This run uses the ASAP7 PDK with modified .lib files. The gates' delay, capacitance and power values were changed, so the results differ from those of the original ASAP7. The other PDK files (.lef, .gds, wire RC) are unchanged.

`src/rtl/debug_reg_scanner.sv`:
```
// Debug register scanner: walks the processor's debug select port and streams a
// framed snapshot (0xA5, PC, R0..R(NUM_REGS-1)), LSB first, over valid/ready.
module debug_reg_scanner #(
  parameter int NUM_REGS      = 16,
  parameter int SETTLE_CYCLES = 1
) (
  input  logic        clk,
  input  logic        reset,
  input  logic        start,
  input  logic [31:0] debug_reg_out,
  input  logic [31:0] pc,
  output logic [3:0]  debug_reg_select,
  output logic [7:0]  byte_data,
  output logic        byte_valid,
  input  logic        byte_ready,
  output logic        busy,
  output logic        done
);

  localparam int               SETTLE_W    = (SETTLE_CYCLES > 1) ? $clog2(SETTLE_CYCLES) : 1;
  localparam logic [SETTLE_W-1:0] SETTLE_LAST = SETTLE_W'(SETTLE_CYCLES - 1);
  localparam logic [4:0]       REG_COUNT   = 5'(NUM_REGS);
  localparam logic [7:0]       HEADER_BYTE = 8'hA5;

  typedef enum logic [2:0] {
    IDLE,
    HEADER,
    SEND,
    WAIT,
    DONE
  } state_t;

  state_t              state;
  logic [31:0]         shiftWord;
  logic [1:0]          byteCount;
  logic [4:0]          regIndex;
  logic [SETTLE_W-1:0] settleCount;

  always_ff @(posedge clk or posedge reset) begin
    if (reset) begin
      state            <= IDLE;
      shiftWord        <= 32'h0;
      byteCount        <= 2'd0;
      regIndex         <= 5'd0;
      settleCount      <= '0;
      debug_reg_select <= 4'd0;
      byte_data        <= 8'h00;
      byte_valid       <= 1'b0;
      busy             <= 1'b0;
      done             <= 1'b0;
    end else begin
      done <= 1'b0;
      case (state)
        IDLE: begin
          if (start) begin
            state            <= HEADER;
            shiftWord        <= pc;
            regIndex         <= 5'd0;
            byteCount        <= 2'd0;
            debug_reg_select <= 4'd0;
            byte_data        <= HEADER_BYTE;
            byte_valid       <= 1'b1;
            busy             <= 1'b1;
          end
        end

        HEADER: begin
          if (byte_ready) begin
            state     <= SEND;
            byte_data <= shiftWord[7:0];
          end
        end

        // byte_data always mirrors the low byte of the shift word while sending
        SEND: begin
          if (byte_ready) begin
            byteCount <= byteCount + 2'd1;
            shiftWord <= {8'h00, shiftWord[31:8]};
            if (byteCount == 2'd3) begin
              byte_valid <= 1'b0;
              if (regIndex == REG_COUNT) begin
                state <= DONE;
                busy  <= 1'b0;
                done  <= 1'b1;
              end else begin
                state            <= WAIT;
                debug_reg_select <= regIndex[3:0];
                settleCount      <= '0;
              end
            end else begin
              byte_data <= shiftWord[15:8];
            end
          end
        end

        // The processor keeps running, so the value is sampled exactly at the end of the hold
        WAIT: begin
          if (settleCount == SETTLE_LAST) begin
            state      <= SEND;
            shiftWord  <= debug_reg_out;
            regIndex   <= regIndex + 5'd1;
            byteCount  <= 2'd0;
            byte_data  <= debug_reg_out[7:0];
            byte_valid <= 1'b1;
          end else begin
            settleCount <= settleCount + 1'b1;
          end
        end

        DONE: begin
          state            <= IDLE;
          debug_reg_select <= 4'd0;
        end

        default: begin
          state      <= IDLE;
          byte_valid <= 1'b0;
          busy       <= 1'b0;
        end
      endcase
    end
  end

endmodule

```
`config.mk`:
```
export PLATFORM = asap7
export DESIGN_NAME = debug_reg_scanner
export DESIGN_NICKNAME = d
export VERILOG_FILES = /design/src/rtl/debug_reg_scanner.sv
export SDC_FILE = /design/constraint.sdc
export NUM_CORES = 1
export LEC_CHECK = 0
export BC_NLDM_LIB_FILES = /design/modified/asap7sc7p5t_AO_RVT_FF_nldm_211120.lib /design/modified/asap7sc7p5t_INVBUF_RVT_FF_nldm_220122.lib /design/modified/asap7sc7p5t_OA_RVT_FF_nldm_211120.lib /design/modified/asap7sc7p5t_SIMPLE_RVT_FF_nldm_211120.lib /design/modified/asap7sc7p5t_SEQ_RVT_FF_nldm_220123.lib
export BUFFER_PORTS_ARGS = -buffer_cell BUFx2_ASAP7_75t_R
export CORE_MARGIN = 2.5
export CORE_UTILIZATION = 53
export CORNER = BC
export CTS_CLUSTER_SIZE = 12
export DETAILED_ROUTE_END_ITERATION = 8
export PLACE_DENSITY = 0.79
export SETUP_SLACK_MARGIN = 50.0
export SYNTH_ARGS = -nofsm -noshare
export SYNTH_HDL_FRONTEND = slang
export SYNTH_SLANG_ARGS = --single-unit
```
`constraint.sdc`:
```
# times in ps, capacitances in fF
create_clock -name clk -period 360 [get_ports clk]
set_input_delay 72 -clock clk [delete_from_list [all_inputs] [get_ports clk]]
set_output_delay 72 -clock clk [all_outputs]
set_load 2 [all_outputs]
```
`asap7_excerpts/config.mk`:
```
# Some lines of asap7/config.mk
# A value set with ?= is a default, which the design's own settings replace.
export DONT_USE_CELLS          = *x1p*_ASAP7* *xp*_ASAP7*
export DONT_USE_CELLS          += SDF* ICG*
export MIN_ROUTING_LAYER       ?= M2
export MIN_CLK_ROUTING_LAYER   ?= M4
export MAX_ROUTING_LAYER       ?= M7
```
`asap7_excerpts/tech.lef`:
```
# Some lines of asap7/lef/asap7_tech_1x_201209.lef
LAYER M2
  TYPE ROUTING ;
  DIRECTION HORIZONTAL ;
  WIDTH 0.018 ;
  PITCH 0.045 0.036 ;
END M2
LAYER M3
  TYPE ROUTING ;
  DIRECTION VERTICAL ;
  PITCH 0.036 ;
  WIDTH 0.018 ;
END M3
LAYER M4
  TYPE ROUTING ;
  DIRECTION HORIZONTAL ;
  PITCH 0.048 ;
  WIDTH 0.024 ;
END M4
LAYER M5
  TYPE ROUTING ;
  DIRECTION VERTICAL ;
  PITCH 0.048 ;
  WIDTH 0.024 ;
END M5
LAYER M6
  TYPE ROUTING ;
  DIRECTION HORIZONTAL ;
  PITCH 0.064 ;
  WIDTH 0.032 ;
END M6
LAYER M7
  TYPE ROUTING ;
  DIRECTION VERTICAL ;
  PITCH 0.064 ;
  WIDTH 0.032 ;
  TYPE ROUTING ;
  DIRECTION VERTICAL ;
END M7
# Some lines of asap7/lef/asap7sc7p5t_28_R_1x_220121a.lef
SITE asap7sc7p5t
  CLASS CORE ;
  SIZE 0.054 BY 0.270 ;
END asap7sc7p5t
```
`asap7_excerpts/setRC.tcl`:
```
# Some lines of asap7/setRC.tcl
# Resistance in kohm and capacitance in fF, per um of wire. Final timing uses extracted values instead.
set_layer_rc -layer M2 -resistance 4.62311E-02 -capacitance 1.84542E-01
set_layer_rc -layer M3 -resistance 3.63251E-02 -capacitance 1.53955E-01
set_layer_rc -layer M4 -resistance 2.03083E-02 -capacitance 1.89434E-01
set_layer_rc -layer M5 -resistance 1.93005E-02 -capacitance 1.71593E-01
set_layer_rc -layer M6 -resistance 1.18619E-02 -capacitance 1.76146E-01
set_layer_rc -layer M7 -resistance 1.25311E-02 -capacitance 1.47030E-01
set_wire_rc -signal -resistance 3.23151E-02 -capacitance 1.73323E-01
set_wire_rc -clock -resistance 5.13971E-02 -capacitance 1.44549E-01
```
`asap7_excerpts/modified/cells.lib`:
```
/* Modified .lib (not the original ASAP7 values) */
/* An excerpt, not the whole library; the values are the modified ones that the flow read. Cells:
   for some kinds of gate, the type with the most total area after synthesis of run 1. It also
   covers part of the worst setup path after layout of run 1. Delay tables are given for some arcs
   of that path, cut to the rows and columns near its slews and loads. Of an arc's conditions, only
   those that set its delay on the path are kept. Further tables are examples, with their first few
   index points only. Units and nominal conditions, the same in each file, are given once.
   Everything else is left out. */
/* /design/modified/asap7sc7p5t_AO_RVT_FF_nldm_211120.lib (modified) */
library (asap7sc7p5t_AO_RVT_FF_nldm_211120) {
  delay_model : table_lookup;
  capacitive_load_unit (1,ff);
  leakage_power_unit : "1pW";
  time_unit : "1ps";
  voltage_unit : "1V";
  input_threshold_pct_fall : 50;
  input_threshold_pct_rise : 50;
  nom_voltage : 0.77;
  output_threshold_pct_fall : 50;
  output_threshold_pct_rise : 50;
  slew_lower_threshold_pct_fall : 10;
  slew_lower_threshold_pct_rise : 10;
  slew_upper_threshold_pct_fall : 90;
  slew_upper_threshold_pct_rise : 90;
  lu_table_template (delay_template_7x7_x1) {
    variable_1 : input_net_transition;
    variable_2 : total_output_net_capacitance;
  }
  power_lut_template (power_template_7x7_x1) {
    variable_1 : input_transition_time;
    variable_2 : total_output_net_capacitance;
  }
  cell (AO21x1_ASAP7_75t_R) {
    area : 0.08748;
    leakage_power () {
      value : 58.2307;
    }
    pin (Y) {
      direction : output;
      function : "(A1 * A2) + (B)";
      max_capacitance : 46.08;
      timing () {
        related_pin : "B";
        timing_sense : positive_unate;
        timing_type : combinational;
        when : "(!A1 * A2)";
        cell_rise (delay_template_7x7_x1) {
          index_1 ("40, 80");
          index_2 ("0.72, 1.44");
          values ( \
            "26.368, 29.7586", \
            "31.9143, 35.4445" \
          );
        }
      }
      internal_power () {
        related_pin : "B";
        when : "(!A1 * !A2)";
        rise_power (power_template_7x7_x1) {
          index_1 ("5, 10");
          index_2 ("0.72, 1.44");
          values ( \
            "0.133282, 0.139553", \
            "0.126883, 0.132042" \
          );
        }
      }
    }
    pin (A1) {
      direction : input;
      capacitance : 0.601408;
      rise_capacitance : 0.601408;
      fall_capacitance : 0.593249;
    }
    pin (A2) {
      direction : input;
      capacitance : 0.615148;
      rise_capacitance : 0.615148;
      fall_capacitance : 0.614981;
    }
    pin (B) {
      direction : input;
      capacitance : 0.615429;
      rise_capacitance : 0.608013;
      fall_capacitance : 0.615429;
    }
  }
}
/* /design/modified/asap7sc7p5t_INVBUF_RVT_FF_nldm_220122.lib (modified) */
library (asap7sc7p5t_INVBUF_RVT_FF_nldm_211120) {
  lu_table_template (delay_template_7x7_x1) {
    variable_1 : input_net_transition;
    variable_2 : total_output_net_capacitance;
  }
  cell (BUFx2_ASAP7_75t_R) {
    area : 0.0729;
    leakage_power () {
      value : 73.062;
    }
    pin (Y) {
      direction : output;
      function : "A";
      max_capacitance : 92.16;
    }
    pin (A) {
      direction : input;
      capacitance : 0.859793;
      rise_capacitance : 0.859793;
      fall_capacitance : 0.859292;
    }
  }
  cell (BUFx6f_ASAP7_75t_R) {
    area : 0.1458;
    pin (Y) {
      direction : output;
      function : "A";
      max_capacitance : 184.32;
      timing () {
        related_pin : "A";
        timing_sense : positive_unate;
        timing_type : combinational;
        cell_fall (delay_template_7x7_x1) {
          index_1 ("20, 40, 80");
          index_2 ("46.08, 92.16");
          values ( \
            "32.818, 49.9551", \
            "37.3, 54.4344", \
            "43.6589, 60.8382" \
          );
        }
      }
    }
    pin (A) {
      direction : input;
      capacitance : 1.98641;
      rise_capacitance : 1.98641;
      fall_capacitance : 1.98113;
    }
  }
  cell (INVx1_ASAP7_75t_R) {
    area : 0.04374;
    leakage_power () {
      value : 21.5267;
    }
    pin (Y) {
      direction : output;
      function : "!A";
      max_capacitance : 46.08;
    }
    pin (A) {
      direction : input;
      capacitance : 0.936691;
      rise_capacitance : 0.936639;
      fall_capacitance : 0.936691;
    }
  }
  cell (INVx4_ASAP7_75t_R) {
    area : 0.08748;
    pin (Y) {
      direction : output;
      function : "!A";
      max_capacitance : 184.32;
      timing () {
        related_pin : "A";
        timing_sense : negative_unate;
        timing_type : combinational;
        cell_rise (delay_template_7x7_x1) {
          index_1 ("40, 80");
          index_2 ("11.52, 23.04");
          values ( \
            "35.0719, 50.5623", \
            "47.0379, 67.7295" \
          );
        }
      }
    }
    pin (A) {
      direction : input;
      capacitance : 3.55282;
      rise_capacitance : 3.55282;
      fall_capacitance : 3.54777;
    }
  }
}
/* /design/modified/asap7sc7p5t_OA_RVT_FF_nldm_211120.lib (modified) */
library (asap7sc7p5t_OA_RVT_FF_nldm_211120) {
  lu_table_template (delay_template_7x7_x1) {
    variable_1 : input_net_transition;
    variable_2 : total_output_net_capacitance;
  }
  cell (OA211x2_ASAP7_75t_R) {
    area : 0.11664;
    leakage_power () {
      value : 108.771;
    }
    pin (Y) {
      direction : output;
      function : "(A1 * B * C) + (A2 * B * C)";
      max_capacitance : 92.16;
    }
    pin (A1) {
      direction : input;
      capacitance : 0.773867;
      rise_capacitance : 0.767394;
      fall_capacitance : 0.773867;
    }
    pin (A2) {
      direction : input;
      capacitance : 0.815699;
      rise_capacitance : 0.815196;
      fall_capacitance : 0.815699;
    }
    pin (B) {
      direction : input;
      capacitance : 0.624934;
      rise_capacitance : 0.624934;
      fall_capacitance : 0.615316;
    }
    pin (C) {
      direction : input;
      capacitance : 0.639583;
      rise_capacitance : 0.639583;
      fall_capacitance : 0.627973;
    }
  }
  cell (OA21x2_ASAP7_75t_R) {
    area : 0.10206;
    pin (Y) {
      direction : output;
      function : "(A1 * B) + (A2 * B)";
      max_capacitance : 92.16;
      timing () {
        related_pin : "A1";
        timing_sense : positive_unate;
        timing_type : combinational;
        cell_rise (delay_template_7x7_x1) {
          index_1 ("20, 40, 80");
          index_2 ("1.44, 2.88");
          values ( \
            "19.68, 22.1569", \
            "23.7405, 26.2795", \
            "29.13, 31.7034" \
          );
        }
      }
    }
    pin (A1) {
      direction : input;
      capacitance : 0.884251;
      rise_capacitance : 0.872472;
      fall_capacitance : 0.884251;
    }
    pin (A2) {
      direction : input;
      capacitance : 0.927341;
      rise_capacitance : 0.927341;
      fall_capacitance : 0.927242;
    }
    pin (B) {
      direction : input;
      capacitance : 0.909939;
      rise_capacitance : 0.909939;
      fall_capacitance : 0.89983;
    }
  }
}
/* /design/modified/asap7sc7p5t_SIMPLE_RVT_FF_nldm_211120.lib (modified) */
library (asap7sc7p5t_SIMPLE_RVT_FF_nldm_250407) {
  lu_table_template (delay_template_7x7) {
    variable_1 : input_net_transition;
    variable_2 : total_output_net_capacitance;
  }
  power_lut_template (power_template_7x7) {
    variable_1 : input_transition_time;
    variable_2 : total_output_net_capacitance;
  }
  cell (AND3x1_ASAP7_75t_R) {
    area : 0.08748;
    cell_leakage_power : 65.7719;
    leakage_power () {
      value : 65.7719;
    }
    pin (Y) {
      direction : output;
      function : "(A * B * C)";
      max_capacitance : 46.08;
      timing () {
        related_pin : "A";
        timing_sense : positive_unate;
        timing_type : combinational;
        cell_rise (delay_template_7x7) {
          index_1 ("5, 10");
          index_2 ("0.72, 1.44, 2.88");
          values ( \
            "16.0344, 18.6404, 23.0903", \
            "17.3127, 19.9042, 24.3472" \
          );
        }
      }
    }
    pin (A) {
      direction : input;
      capacitance : 0.881985;
      rise_capacitance : 0.88077;
      fall_capacitance : 0.881985;
    }
    pin (B) {
      direction : input;
      capacitance : 0.826803;
      rise_capacitance : 0.826803;
      fall_capacitance : 0.811723;
    }
    pin (C) {
      direction : input;
      capacitance : 0.871313;
      rise_capacitance : 0.871313;
      fall_capacitance : 0.855195;
    }
  }
  cell (NAND2x1_ASAP7_75t_R) {
    area : 0.08748;
    cell_leakage_power : 52.5764;
    leakage_power () {
      value : 52.5764;
    }
    pin (Y) {
      direction : output;
      function : "(!A) + (!B)";
      max_capacitance : 46.08;
      timing () {
        related_pin : "A";
        timing_sense : negative_unate;
        timing_type : combinational;
        cell_rise (delay_template_7x7) {
          index_1 ("5, 10, 20");
          index_2 ("0.72, 1.44");
          values ( \
            "8.29779, 10.4402", \
            "10.0516, 12.2068", \
            "13.1549, 15.7193" \
          );
        }
      }
      internal_power () {
        related_pin : "B";
        rise_power (power_template_7x7) {
          index_1 ("5, 10, 20");
          index_2 ("0.72, 1.44, 2.88");
          values ( \
            "0.448056, 0.48987, 0.528129", \
            "0.408654, 0.444932, 0.487128", \
            "0.394724, 0.416427, 0.445542" \
          );
        }
      }
    }
    pin (A) {
      direction : input;
      capacitance : 1.11135;
      rise_capacitance : 1.11135;
      fall_capacitance : 1.07667;
    }
    pin (B) {
      direction : input;
      capacitance : 1.11297;
      rise_capacitance : 1.11131;
      fall_capacitance : 1.11297;
    }
  }
  cell (NOR2x1_ASAP7_75t_R) {
    area : 0.08748;
    cell_leakage_power : 35.7809;
    leakage_power () {
      value : 35.7809;
    }
    pin (Y) {
      direction : output;
      function : "(!A * !B)";
      max_capacitance : 46.08;
      timing () {
        related_pin : "A";
        timing_sense : negative_unate;
        timing_type : combinational;
        cell_rise (delay_template_7x7) {
          index_1 ("5, 10, 20");
          index_2 ("0.72, 1.44");
          values ( \
            "8.23732, 10.5307", \
            "9.71692, 12.0835", \
            "11.6231, 14.4448" \
          );
        }
      }
    }
    pin (A) {
      direction : input;
      capacitance : 1.27464;
      rise_capacitance : 1.23172;
      fall_capacitance : 1.27464;
    }
    pin (B) {
      direction : input;
      capacitance : 1.2919;
      rise_capacitance : 1.2919;
      fall_capacitance : 1.28961;
    }
  }
  cell (OR3x1_ASAP7_75t_R) {
    area : 0.08748;
    cell_leakage_power : 85.9119;
    leakage_power () {
      value : 85.9119;
    }
    pin (Y) {
      direction : output;
      function : "(A) + (B) + (C)";
      max_capacitance : 46.08;
      timing () {
        related_pin : "A";
        timing_sense : positive_unate;
        timing_type : combinational;
        cell_rise (delay_template_7x7) {
          index_1 ("5, 10");
          index_2 ("0.72, 1.44");
          values ( \
            "14.8784, 17.9785", \
            "16.9744, 20.0783" \
          );
        }
      }
    }
    pin (A) {
      direction : input;
      capacitance : 0.974006;
      rise_capacitance : 0.974006;
      fall_capacitance : 0.972176;
    }
    pin (B) {
      direction : input;
      capacitance : 0.913649;
      rise_capacitance : 0.896175;
      fall_capacitance : 0.913649;
    }
    pin (C) {
      direction : input;
      capacitance : 0.962939;
      rise_capacitance : 0.943413;
      fall_capacitance : 0.962939;
    }
  }
  cell (TIEHIx1_ASAP7_75t_R) {
    area : 0.04374;
    cell_leakage_power : 0.553501;
    leakage_power () {
      value : 0.553501;
    }
    pin (H) {
      direction : output;
      function : "1";
    }
  }
  cell (XNOR2x2_ASAP7_75t_R) {
    area : 0.16038;
    cell_leakage_power : 92.619;
    leakage_power () {
      value : 92.619;
    }
    pin (Y) {
      direction : output;
      function : "(A * B) + (!A * !B)";
      max_capacitance : 92.16;
      timing () {
        related_pin : "A";
        timing_sense : non_unate;
        timing_type : combinational;
        cell_rise (delay_template_7x7) {
          index_1 ("5, 10, 20");
          index_2 ("1.44, 2.88");
          values ( \
            "30.0662, 33.3539", \
            "31.7415, 35.0371", \
            "34.6737, 37.9651" \
          );
        }
      }
    }
    pin (A) {
      direction : input;
      capacitance : 1.08224;
      rise_capacitance : 1.07583;
      fall_capacitance : 1.08224;
    }
    pin (B) {
      direction : input;
      capacitance : 1.01434;
      rise_capacitance : 1.01434;
      fall_capacitance : 0.918217;
    }
  }
}
/* /design/modified/asap7sc7p5t_SEQ_RVT_FF_nldm_220123.lib (modified) */
library (asap7sc7p5t_SEQ_RVT_FF_nldm_220123) {
  lu_table_template (delay_template_7x7) {
    variable_1 : input_net_transition;
    variable_2 : total_output_net_capacitance;
  }
  power_lut_template (passive_power_template_7x1) {
    variable_1 : input_transition_time;
  }
  cell (DFFASRHQNx1_ASAP7_75t_R) {
    area : 0.37908;
    leakage_power () {
      value : 144.91;
    }
    pin (QN) {
      direction : output;
      function : "IQN";
      max_capacitance : 46.08;
      timing () {
        related_pin : "CLK";
        timing_sense : non_unate;
        timing_type : rising_edge;
        cell_fall (delay_template_7x7) {
          index_1 ("20, 40, 80");
          index_2 ("2.88, 5.76");
          values ( \
            "57.231, 68.0176", \
            "61.8651, 72.6604", \
            "68.0383, 78.8287" \
          );
        }
      }
    }
    pin (CLK) {
      direction : input;
      capacitance : 0.669192;
      rise_capacitance : 0.669192;
      fall_capacitance : 0.668934;
      internal_power () {
        when : "(!D * !RESETN * !SETN * !QN)";
        rise_power (passive_power_template_7x1) {
          index_1 ("5, 10");
          values ( \
            "0.324465, 0.31977" \
          );
        }
      }
    }
    pin (D) {
      direction : input;
      capacitance : 0.829161;
      rise_capacitance : 0.829161;
      fall_capacitance : 0.82528;
    }
    pin (RESETN) {
      direction : input;
      capacitance : 1.06787;
      rise_capacitance : 1.06787;
      fall_capacitance : 1.0644;
    }
    pin (SETN) {
      direction : input;
      capacitance : 1.54873;
      rise_capacitance : 1.54561;
      fall_capacitance : 1.54873;
    }
    ff (IQN,IQNN) {
      clear : "!SETN";
      clocked_on : "CLK";
      next_state : "!D";
      preset : "!RESETN";
    }
  }
}
```
Results with the modified .lib:
# Use of the excerpt's cells after synthesis of run 1
# synth_cells_by_type
lib_cell	count	total_area_um2
DFFASRHQNx1	57	21.608
AO21x1	45	3.937
NAND2x1	39	3.412
OA211x2	26	3.033
INVx1	66	2.887
OA21x2	25	2.552
BUFx2	17	1.239
AND3x1	12	1.050
NOR2x1	10	0.875
OR3x1	8	0.700
XNOR2x2	3	0.481
BUFx6f	1	0.146
INVx4	1	0.087
TIEHIx1	1	0.044
other types (16)	70	9.127
total	381	51.176

# Worst setup path after layout of run 1, arc by arc
# Extracted parasitics: loads include the wires, and delays are computed at the effective capacitance, not at the whole load.
# layout_launch
path_kind	reg-to-reg
launch_clk_at_ps	46.8
# layout_path_arcs
lib_cell	pins	edge_in_out	input_wire_delay_ps	input_slew_ps	fanout	output_load_fF	cell_delay_ps	t_out_ps
DFFASRHQNx1	CLK->QN	rise->fall	0.0	23.7	2	4.66	64.7	111.4
INVx4	A->Y	fall->rise	0.2	41.7	20	22.91	48.2	159.8
OA21x2	A1->Y	rise->rise	6.3	76.3	1	1.62	28.9	195.0
OAI21x1	A2->Y	rise->fall	0.1	10.6	3	4.32	14.1	209.3
BUFx6f	A->Y	fall->fall	0.3	29.2	64	64.24	22.6	232.2
AOI211x1	C->Y	fall->rise	44.6	143.9	1	0.82	40.4	317.2
AO21x1	B->Y	rise->rise	0.1	52.4	1	0.91	29.0	346.3
# layout_path_end
arrival_time_ps	346.3
required_time_ps	394.6
setup_slack_ps	48.3

Results with the modified .lib:
==> flow_summary.ini, run 1 <==
[run_status]
status = complete, no violations

[setup_path]
slowest_stage = DFFASRHQNx1
arrival_ps = 346
cp-end-kind = flip-flop
start_kind = flip-flop
path_cells = INVx4 -> OA21x2 -> OAI21x1 -> BUFx6f -> AOI211x1 -> AO21x1
path_max_fanout = 64
timing.rr.start = state[0]$_DFFE_PP0P_
rr_worst_depth = 6
cpPeakStageDelay_ps = 65
cp.required_ps = 395
r2r_slack_ps = 48
reg2reg_to = shiftWord[11]$_DFFE_PP0P_
worst-setup-path-type = reg -> reg

[final_layout]
final_cell_mix = 92 x BUFx2, 65 x INVx1, 57 x DFFASRHQNx1, 57 x TIEHIx1, 45 x AO21x1
drive_gt1_share_pct = 34.0
syn2layout_area_growth_pct = 22.0
diodes = 0
seqCellArea_um2 = 21.6
fin_cells = 590
nets = 584
multi_input_area_um2 = 24.6
n_fill_cell = 493
final_common_cell = BUFx2

[floorplan]
die_w_um = 14.8
fp-row-count = 35
coreArea_um2 = 92.4
die-area_um2 = 220
start_util_pct = 55.4
die_h_um = 14.8
io_pins = 83

[min_path]
hold-path-endpoint = regIndex[4]$_DFFE_PP0P_
hp-class = reg -> reg
hold_depth = 1
hold_start = regIndex[4]$_DFFE_PP0P_

[pwr]
power.leakage_nw = 23.1
power_frac_seq_pct = 26.4
powerDensity_nw_per_um2 = 30600
p_switching_w = 0.000789
combPwrFrac_pct = 59.4
peakVddDrop_mv = 11.4
finalPower_w = 0.00191
p_sw_share_pct = 41.2
clock_power_share_pct = 14.2
intPower_w = 0.00112

[logic_synthesis]
synth-compound-area-share_pct = 32.5
async_reset_ff_share_pct = 100
synth_cell_types = 30
synth_simple_gate_area_share_pct = 14.5
synth.top_cell.area_share_pct = 42.2
ys_ff_latch = 57
synth_seq_area_share_pct = 42.2
syn_area_per_cell_um2 = 0.134
synthCells = 381
synth_comb_area_leader = compound AO/OA/AOI/OAI gates
synth_top_flop_cell = DFFASRHQNx1
syn_area_um2 = 51.2
synthAdderAreaFrac_pct = 0
synth_top_cell_by_area = DFFASRHQNx1
yosysWarnings = 1
synth.area.top_cells = DFFASRHQNx1 42%, AO21x1 7.7%, AOI211x1 6.8%, NAND2x1 6.7%, OA211x2 5.9%
synth_xor_area_share_pct = 0.940

[timing]
tns_ps = 0
fmax_mhz = 3210
setup_slack_ps = 48.3
finalHoldViolCount = 0
slew_headroom_pct = 53.5
rsz0062_at_grt = no
fin_skew_ps = 4.07
drv_slew = 0
worst_slew_pin_slew_ps = 149
period_share_pct = 86.6
setup_viol = 0
fin_crit_ps = 312

[clock_tree]
cts_buffer_depth = 2
ctsHoldBuffers = 0
clk_pin_slew_ps = 24
cts_made_buffers = 9
cts_root_buf = BUFx2
insertion_delay_ps = 48
ctsHtreeMaxLevel = 3
cts_sinks = 57
cts_tree = done

[drt]
vias_per_cell = 6.66
drt-initial-drc-count = 153
drc = 0
vias = 3928
drt-wirelength-per-cell_um = 1.95
antenna_left = 0
wirelength_mm = 1.15
first_pass_iters = 4

[place]
place.gp.congestion = 0.562
pre_cts_ws_ps = 85.1
dpl.hpwl_um = 896
port_buffers = 82
dp_cells = 575

[global_routing]
gr-total-overflow = 0
grt_first_pass_wirelength_mm = 1.80
grt_pass1_vias = 3721
grt.total_usage_pct = 6.22
grt_max_degree = 65

[job]
maxCapViolCount = 0
timing repair:
item / CTS / global route
setup buffers: 0 / 0
setup endpoints to repair: 0 / 2
resized for setup: 0 / 1
through the flow:
stage / util (%) / hold slack, ps / area, um2
after floorplan: - / 44.7 / 53.6
after global placement: 65.8 / 45.5 / 60.8
after detailed placement: 65.8 / 46.0 / 60.8
after CTS: 67.6 / 45.9 / 62.4
after global routing: 67.6 / 47.3 / 62.4
final: 67.6 / 46.3 / 62.4
flip-flops by register name, summed over array words and instances, names as in the netlist:
signal / count
shiftWord: 32
debug_reg_select: 4
state: 3
byteCount: 2
regIndex: 5
byte_valid: 1
byte_data: 8
busy: 1
done: 1
power groups by stage:
stage / registers (W) / logic (W) / clock network (W)
floorplan: 0.000502 / 0.00102 / 0
global placement: 0.000510 / 0.00112 / 0
detailed placement: 0.000512 / 0.00113 / 0
CTS: 0.000505 / 0.00113 / 0.000273
global route: 0.000513 / 0.00118 / 0.000282
finish: 0.000505 / 0.00114 / 0.000272
cells in the mapped netlist (3+ instances only):
master and count:
BUFx2 17, NOR2x1 10, NAND2x1 39, XNOR2x2 3, OR3x1 8, AOI22x1 4
OA21x2 25, INVx1 66, AND2x2 4, OAI22x1 7, AND3x1 12, OAI21x1 8
DFFASRHQNx1 57, AOI211x1 20, AOI21x1 7, OR2x2 6, OA211x2 26, BUFx3 5
AO21x1 45
worst max-delay path: cells and delay by family, from the launching register on:
family                 cells  cell delay (ps)
buffers and inverters      2               71
flip-flops                 1               65
AO/OA/AOI/OAI              4              112
final cells by class:
type	count	area share, %
clock inverter	1	0.117
timing repair buffer	91	11.1
tap	70	3.27
tie	57	3.99
sequential	57	34.6
multi-input combinational	231	39.3
inverter	69	5.11
clock buffer	14	2.47
logic make-up (layout without fill, tap and decap cells):
family	Yosys count	count (layout)
buffers and inverters	92	175
and+or+nand+nor	84	84
xor gates and xnor gates	3	3
other	1	57
DFF	57	57
AOI/OAI and AO/OA	144	144
worst max path at each step:
stage | slack (ps) | cells after the start | to | from
after floorplan | 58 | 1 | busy$_DFFE_PP0P_ | reset
after global placement | 88 | 6 | shiftWord[13]$_DFFE_PP0P_ | state[0]$_DFFE_PP0P_
after detailed placement | 85 | 6 | shiftWord[22]$_DFFE_PP0P_ | state[0]$_DFFE_PP0P_
after CTS | 80 | 6 | shiftWord[15]$_DFFE_PP0P_ | state[0]$_DFFE_PP0P_
after global routing | 53 | 6 | shiftWord[12]$_DFFE_PP0P_ | state[0]$_DFFE_PP0P_
final | 48 | 6 | shiftWord[11]$_DFFE_PP0P_ | state[0]$_DFFE_PP0P_
layer usage:
layer  wire, um  GRT usage (%)  up-vias
M7            0              0        -
M2          395           13.2     2074
M4          192           4.06       45
M3          475           10.3      309
M5           85           3.35        0
M6            0              0        0
M1            -              -     1500
No activity file was read; power rests on OpenSTA's default activity.
==> run 2, diff against run 1 <==
--- a/config.mk
+++ b/config.mk
@@ -12,7 +12,7 @@
 export CORNER = BC
 export CTS_CLUSTER_SIZE = 12
 export DETAILED_ROUTE_END_ITERATION = 8
-export PLACE_DENSITY = 0.79
+export PLACE_DENSITY_LB_ADDON = 0.3
 export SETUP_SLACK_MARGIN = 50.0
 export SYNTH_ARGS = -nofsm -noshare
 export SYNTH_HDL_FRONTEND = slang
Results with the modified .lib:
==> run 2 against run 1 <==
  * First-iteration DRC count is 9.2% lower
  * Clock skew hardly changed
  * Sequential share of layout area is 0.057 points higher
  * Critical endpoint is now shiftWord[21]$_DFFE_PP0P_
==> flow_summary.ini, run 2 (synthesis results as in run 1) <==
[floorplan]
fp-row-count = 35
coreArea_um2 = 92.4
io_pins = 83
start_util_pct = 55.4
die_h_um = 14.8
die-area_um2 = 220
die_w_um = 14.8

[final_layout]
nets = 584
largest_reg_flops = 32
largest_register = shiftWord
drive_gt1_share_pct = 34.2
diodes = 0
final_cell_mix = 94 x BUFx2, 65 x INVx1, 57 x DFFASRHQNx1, 57 x TIEHIx1, 45 x AO21x1
syn2layout_area_growth_pct = 21.8
final_common_cell = BUFx2
reg_top3 = shiftWord (32), byte_data (8), regIndex (5)

[timing]
rsz0062_at_grt = no
slew_headroom_pct = 45.3
finalHoldViolCount = 0
worst_slew_pin_slew_ps = 175
fin_skew_ps = 4.04
tns_ps = 0
fmax_mhz = 3310
whs_ps = 46.2
period_share_pct = 83.9
drv_slew = 0
fin_crit_ps = 302
setup_viol = 0

[clock_tree]
cts_setup_buffers = 0
postCtsResizedCells = 0
cts_root_buf = BUFx2
cts_buffer_depth = 2
insertion_delay_ps = 49
clk_pin_slew_ps = 24
cts_tree = done
cts_sinks = 57
ctsHtreeMaxLevel = 3
cts_made_buffers = 9
ctsHoldBuffers = 0

[place]
dpl.hpwl_um = 898
port_buffers = 82
place.gp.congestion = 0.559

[drt]
drc = 0
wirelength_mm = 1.17
drt-initial-drc-count = 139
vias_per_cell = 6.64
first_pass_iters = 4
drt-wirelength-per-cell_um = 1.98
vias = 3924
antenna_left = 0

[pwr]
peakVddDrop_mv = 10.6
powerDensity_nw_per_um2 = 30500
power.leakage_nw = 23.0

[global_routing]
grt_first_pass_wirelength_mm = 1.83
grt_pass1_vias = 3625
grt_max_degree = 67
grt.total_usage_pct = 6.35
gr-total-overflow = 0

[setup_path]
path_max_fanout = 66
arrival_ps = 336
worst-setup-path-type = reg -> reg
cp.required_ps = 394
cp-end-kind = flip-flop
start_kind = flip-flop

[job]
maxCapViolCount = 0

[min_path]
hp-class = reg -> reg

[run_status]
status = complete, no violations
-- run 2: power breakdown --
part	switching, W	internal, W
logic	0.000568	0.000565
clock network	0.000112	0.000151
registers	0.000114	0.000393
-- run 2: final cells by class --
cell class                      instances  area (um2)
Multi-Input combinational cell        231        24.6
Tie cell                               57        2.49
Tap cell                               70        2.04
Fill cell                             515        30.0
Inverter                               69        3.18
Timing Repair Buffer                   91        6.88
Clock inverter                          1      0.0729
Clock buffer                           15        1.52
Sequential cell                        57        21.6
-- run 2: worst max-delay path: stages, from the launching register on --
cell and delay (ps):
DFFASRHQNx1 61, INVx3 57, OA21x2 31, OAI21x1 10, BUFx6f 25, AOI211x1 35
AO21x1 29
-- run 2: stage by stage --
step | total power [W] | instance area [um2] | worst slack (ps) | utilization (%) | cells
CTS | 0.00190 | 62.3 | 74.0 | 67.5 | 591
finish | 0.00190 | 62.3 | 58.0 | 67.5 | 591
global route | 0.00196 | 62.3 | 60.6 | 67.5 | 591
global placement | 0.00163 | 60.8 | 82.6 | 65.8 | 575
floorplan | 0.00152 | 53.6 | 58.1 | - | 437
detailed placement | 0.00164 | 60.8 | 81.6 | 65.8 | 575
-- run 2: worst paths after layout --
path	slack, ps	end	depth (start not counted)	start
hold / removal	46	regIndex[4]$_DFFE_PP0P_	1	regIndex[4]$_DFFE_PP0P_
setup / recovery	58	shiftWord[21]$_DFFE_PP0P_	6	state[0]$_DFFE_PP0P_
hold reg to reg	46	regIndex[4]$_DFFE_PP0P_	1	regIndex[4]$_DFFE_PP0P_
max in group asynchronous	228	byteCount[1]$_DFFE_PP0P_	3	reset
min in group asynchronous	58	shiftWord[18]$_DFFE_PP0P_	2	reset
setup reg to reg	58	shiftWord[21]$_DFFE_PP0P_	6	state[0]$_DFFE_PP0P_
-- run 2: per-layer routing --
layer / routed length (um) / GRT usage (%)
M7: 0 / 0
M6: 0 / 0
M5: 79 / 3.04
M4: 194 / 4.98
M3: 503 / 10.9
M2: 391 / 12.7
==> run 3, diff against run 2 <==
==> constraint.sdc (replaced) <==
# times in ps, capacitances in fF
create_clock -name clk -period 315 [get_ports clk]
set_input_delay 63 -clock clk [delete_from_list [all_inputs] [get_ports clk]]
set_output_delay 63 -clock clk [all_outputs]
set_load 2 [all_outputs]
Results with the modified .lib:
==> run 3 against run 2 <==
  * Via count grew 0.79%
  * Total power grew 15%
  * Largest power group unchanged
  * Largest cell class unchanged
  * Register-to-register slack lost 3 ps
  * Critical path type unchanged
==> flow_summary.ini, run 3 (synthesis results as in run 1) <==
[run_status]
status = complete, no violations

[final_layout]
seqCellArea_um2 = 21.6
final_common_cell = BUFx2
multi_input_area_um2 = 24.7
syn2layout_area_growth_pct = 23.4
diodes = 0
finish.instance_area_um2 = 63.2
largest_reg_flops = 32
reg_top3 = shiftWord (32), byte_data (8), regIndex (5)
drive_gt1_share_pct = 35.5
nets = 593
n_fill_cell = 545
final_cell_mix = 92 x BUFx2, 65 x INVx1, 57 x DFFASRHQNx1, 57 x TIEHIx1, 45 x AO21x1
largest_register = shiftWord

[timing]
setup_slack_ps = 55.1
fmax_mhz = 3850
tns_ps = 0
fin_skew_ps = 4.32
worst_slew_pin_slew_ps = 120
finalHoldViolCount = 0
slew_headroom_pct = 62.6
fin_crit_ps = 260
rsz0062_at_grt = no
period_share_pct = 82.5
drv_slew = 0
setup_viol = 0

[setup_path]
endpoint = byte_data[0]$_DFFE_PP0P_
cp.required_ps = 348
start_kind = flip-flop
path_max_fanout = 8
cp-end-kind = flip-flop
rr_worst_depth = 5
r2r_slack_ps = 55
slowest_stage = DFFASRHQNx1
path_buf_inv = 0
timing.rr.start = byteCount[0]$_DFFE_PP0P_
cpPeakStageDelay_ps = 72
crit_start = byteCount[0]$_DFFE_PP0P_
reg2reg_to = byte_data[0]$_DFFE_PP0P_
worst-setup-path-type = reg -> reg
arrival_ps = 293
crit_family = compound AO/OA/AOI/OAI gates
cp.depth = 5
path_cells = OR2x2 -> AO32x1 -> OAI21x1 -> OR3x1 -> OA21x2

[floorplan]
die_w_um = 14.8
coreArea_um2 = 92.4
die_h_um = 14.8
fp-row-count = 35
start_util_pct = 55.4
die-area_um2 = 220
io_pins = 83

[drt]
vias = 3955
first_pass_iters = 4
m4WireLength_um = 197
wirelength_mm = 1.17
wl_m2_um = 399
drc = 0
vias_per_cell = 6.59
wl_m3_um = 509
drt-wirelength-per-cell_um = 1.95
drt-initial-drc-count = 141
antenna_left = 0

[clock_tree]
insertion_delay_ps = 48
ctsHoldBuffers = 0
cts_root_buf = BUFx2
cts_made_buffers = 9
clk_pin_slew_ps = 27
cts_sinks = 57
ctsHtreeMaxLevel = 3
cts_buffer_depth = 2
cts_tree = done

[pwr]
power.leakage_nw = 23.7
combPwrFrac_pct = 61.2
p_sw_share_pct = 42.5
p_switching_w = 0.000927
intPower_w = 0.00126
powerDensity_nw_per_um2 = 34600
power_frac_seq_pct = 26.4
peakVddDrop_mv = 9.80
clock_power_share_pct = 12.4

[global_routing]
grt.total_usage_pct = 6.33
grt_pass1_vias = 3695
grt_first_pass_wirelength_mm = 1.84
grt_max_degree = 34
gr-total-overflow = 0

[place]
dpl.hpwl_um = 925
pre_cts_ws_ps = 41.9
port_buffers = 82
dpl_cell_area_um2 = 61.1
place.gp.congestion = 0.578

[min_path]
hp-class = in -> async

[job]
maxCapViolCount = 0
[run 3: worst reg2reg max path, delay by kind of cell (launching register included)]
| family | cells | stage delay, ps |
|---|---|---|
| AND/OR/NAND/NOR | 2 | 73 |
| AO/OA/AOI/OAI | 3 | 100 |
| flip-flops | 1 | 72 |
[run 3: cell type report]
class	count	area share (%)
clock inverter	4	0.485
clock buffer	12	1.80
multi-input combinational	231	39.1
tap	70	3.23
timing repair buffer	100	12.2
inverter	69	5.03
sequential	57	34.2
tie	57	3.95
[run 3: metrics by stage]
step | hold WS [ps] | std cells | power [W] | util, %
floorplan | 44.7 | 437 | 0.00174 | -
global placement | 45.7 | 579 | 0.00188 | 66.2
detailed placement | 46.8 | 579 | 0.00189 | 66.2
CTS | 37.3 | 597 | 0.00216 | 68.0
global route | 37.6 | 600 | 0.00225 | 68.4
finish | 38.1 | 600 | 0.00218 | 68.4
[run 3: timing repair]
action / 4_1_cts / 5_1_grt
pin swaps: 0 / 0
setup buffers: 2 / 3
resized for setup: 1 / 1
endpoints found under the setup margin: 31 / 30
hold endpoints to repair: 0 / 0
[run 3: layer usage]
metal / vias to the layer above / part of all wire [%] / GRT usage (%)
M2: 2098 / 34 / 13.0
M5: 0 / 5.6 / 2.85
M6: 0 / 0 / 0
M1: 1519 / - / -
M4: 44 / 17 / 4.69
M7: - / 0 / 0
M3: 294 / 43 / 10.9
[run 3: worst min-delay path by stage]
| stage | start | end | slack [ps] |
|---|---|---|---|
| after floorplan | regIndex[4]$_DFFE_PP0P_ | regIndex[4]$_DFFE_PP0P_ | 45 |
| after global placement | regIndex[4]$_DFFE_PP0P_ | regIndex[4]$_DFFE_PP0P_ | 46 |
| after detailed placement | debug_reg_select[0]$_DFFE_PP0P_ | debug_reg_select[0]$_DFFE_PP0P_ | 47 |
| after CTS | reset | regIndex[0]$_DFFE_PP0P_ | 37 |
| after global routing | reset | regIndex[1]$_DFFE_PP0P_ | 38 |
| final | reset | regIndex[1]$_DFFE_PP0P_ | 38 |
[run 3: power by group through the flow]
stage               registers, W  clock network [W]  logic, W
floorplan               0.000572                  0   0.00117
global placement        0.000584                  0   0.00130
detailed placement      0.000587                  0   0.00131
CTS                     0.000579           0.000271   0.00131
global route            0.000585           0.000280   0.00139
finish                  0.000576           0.000271   0.00134
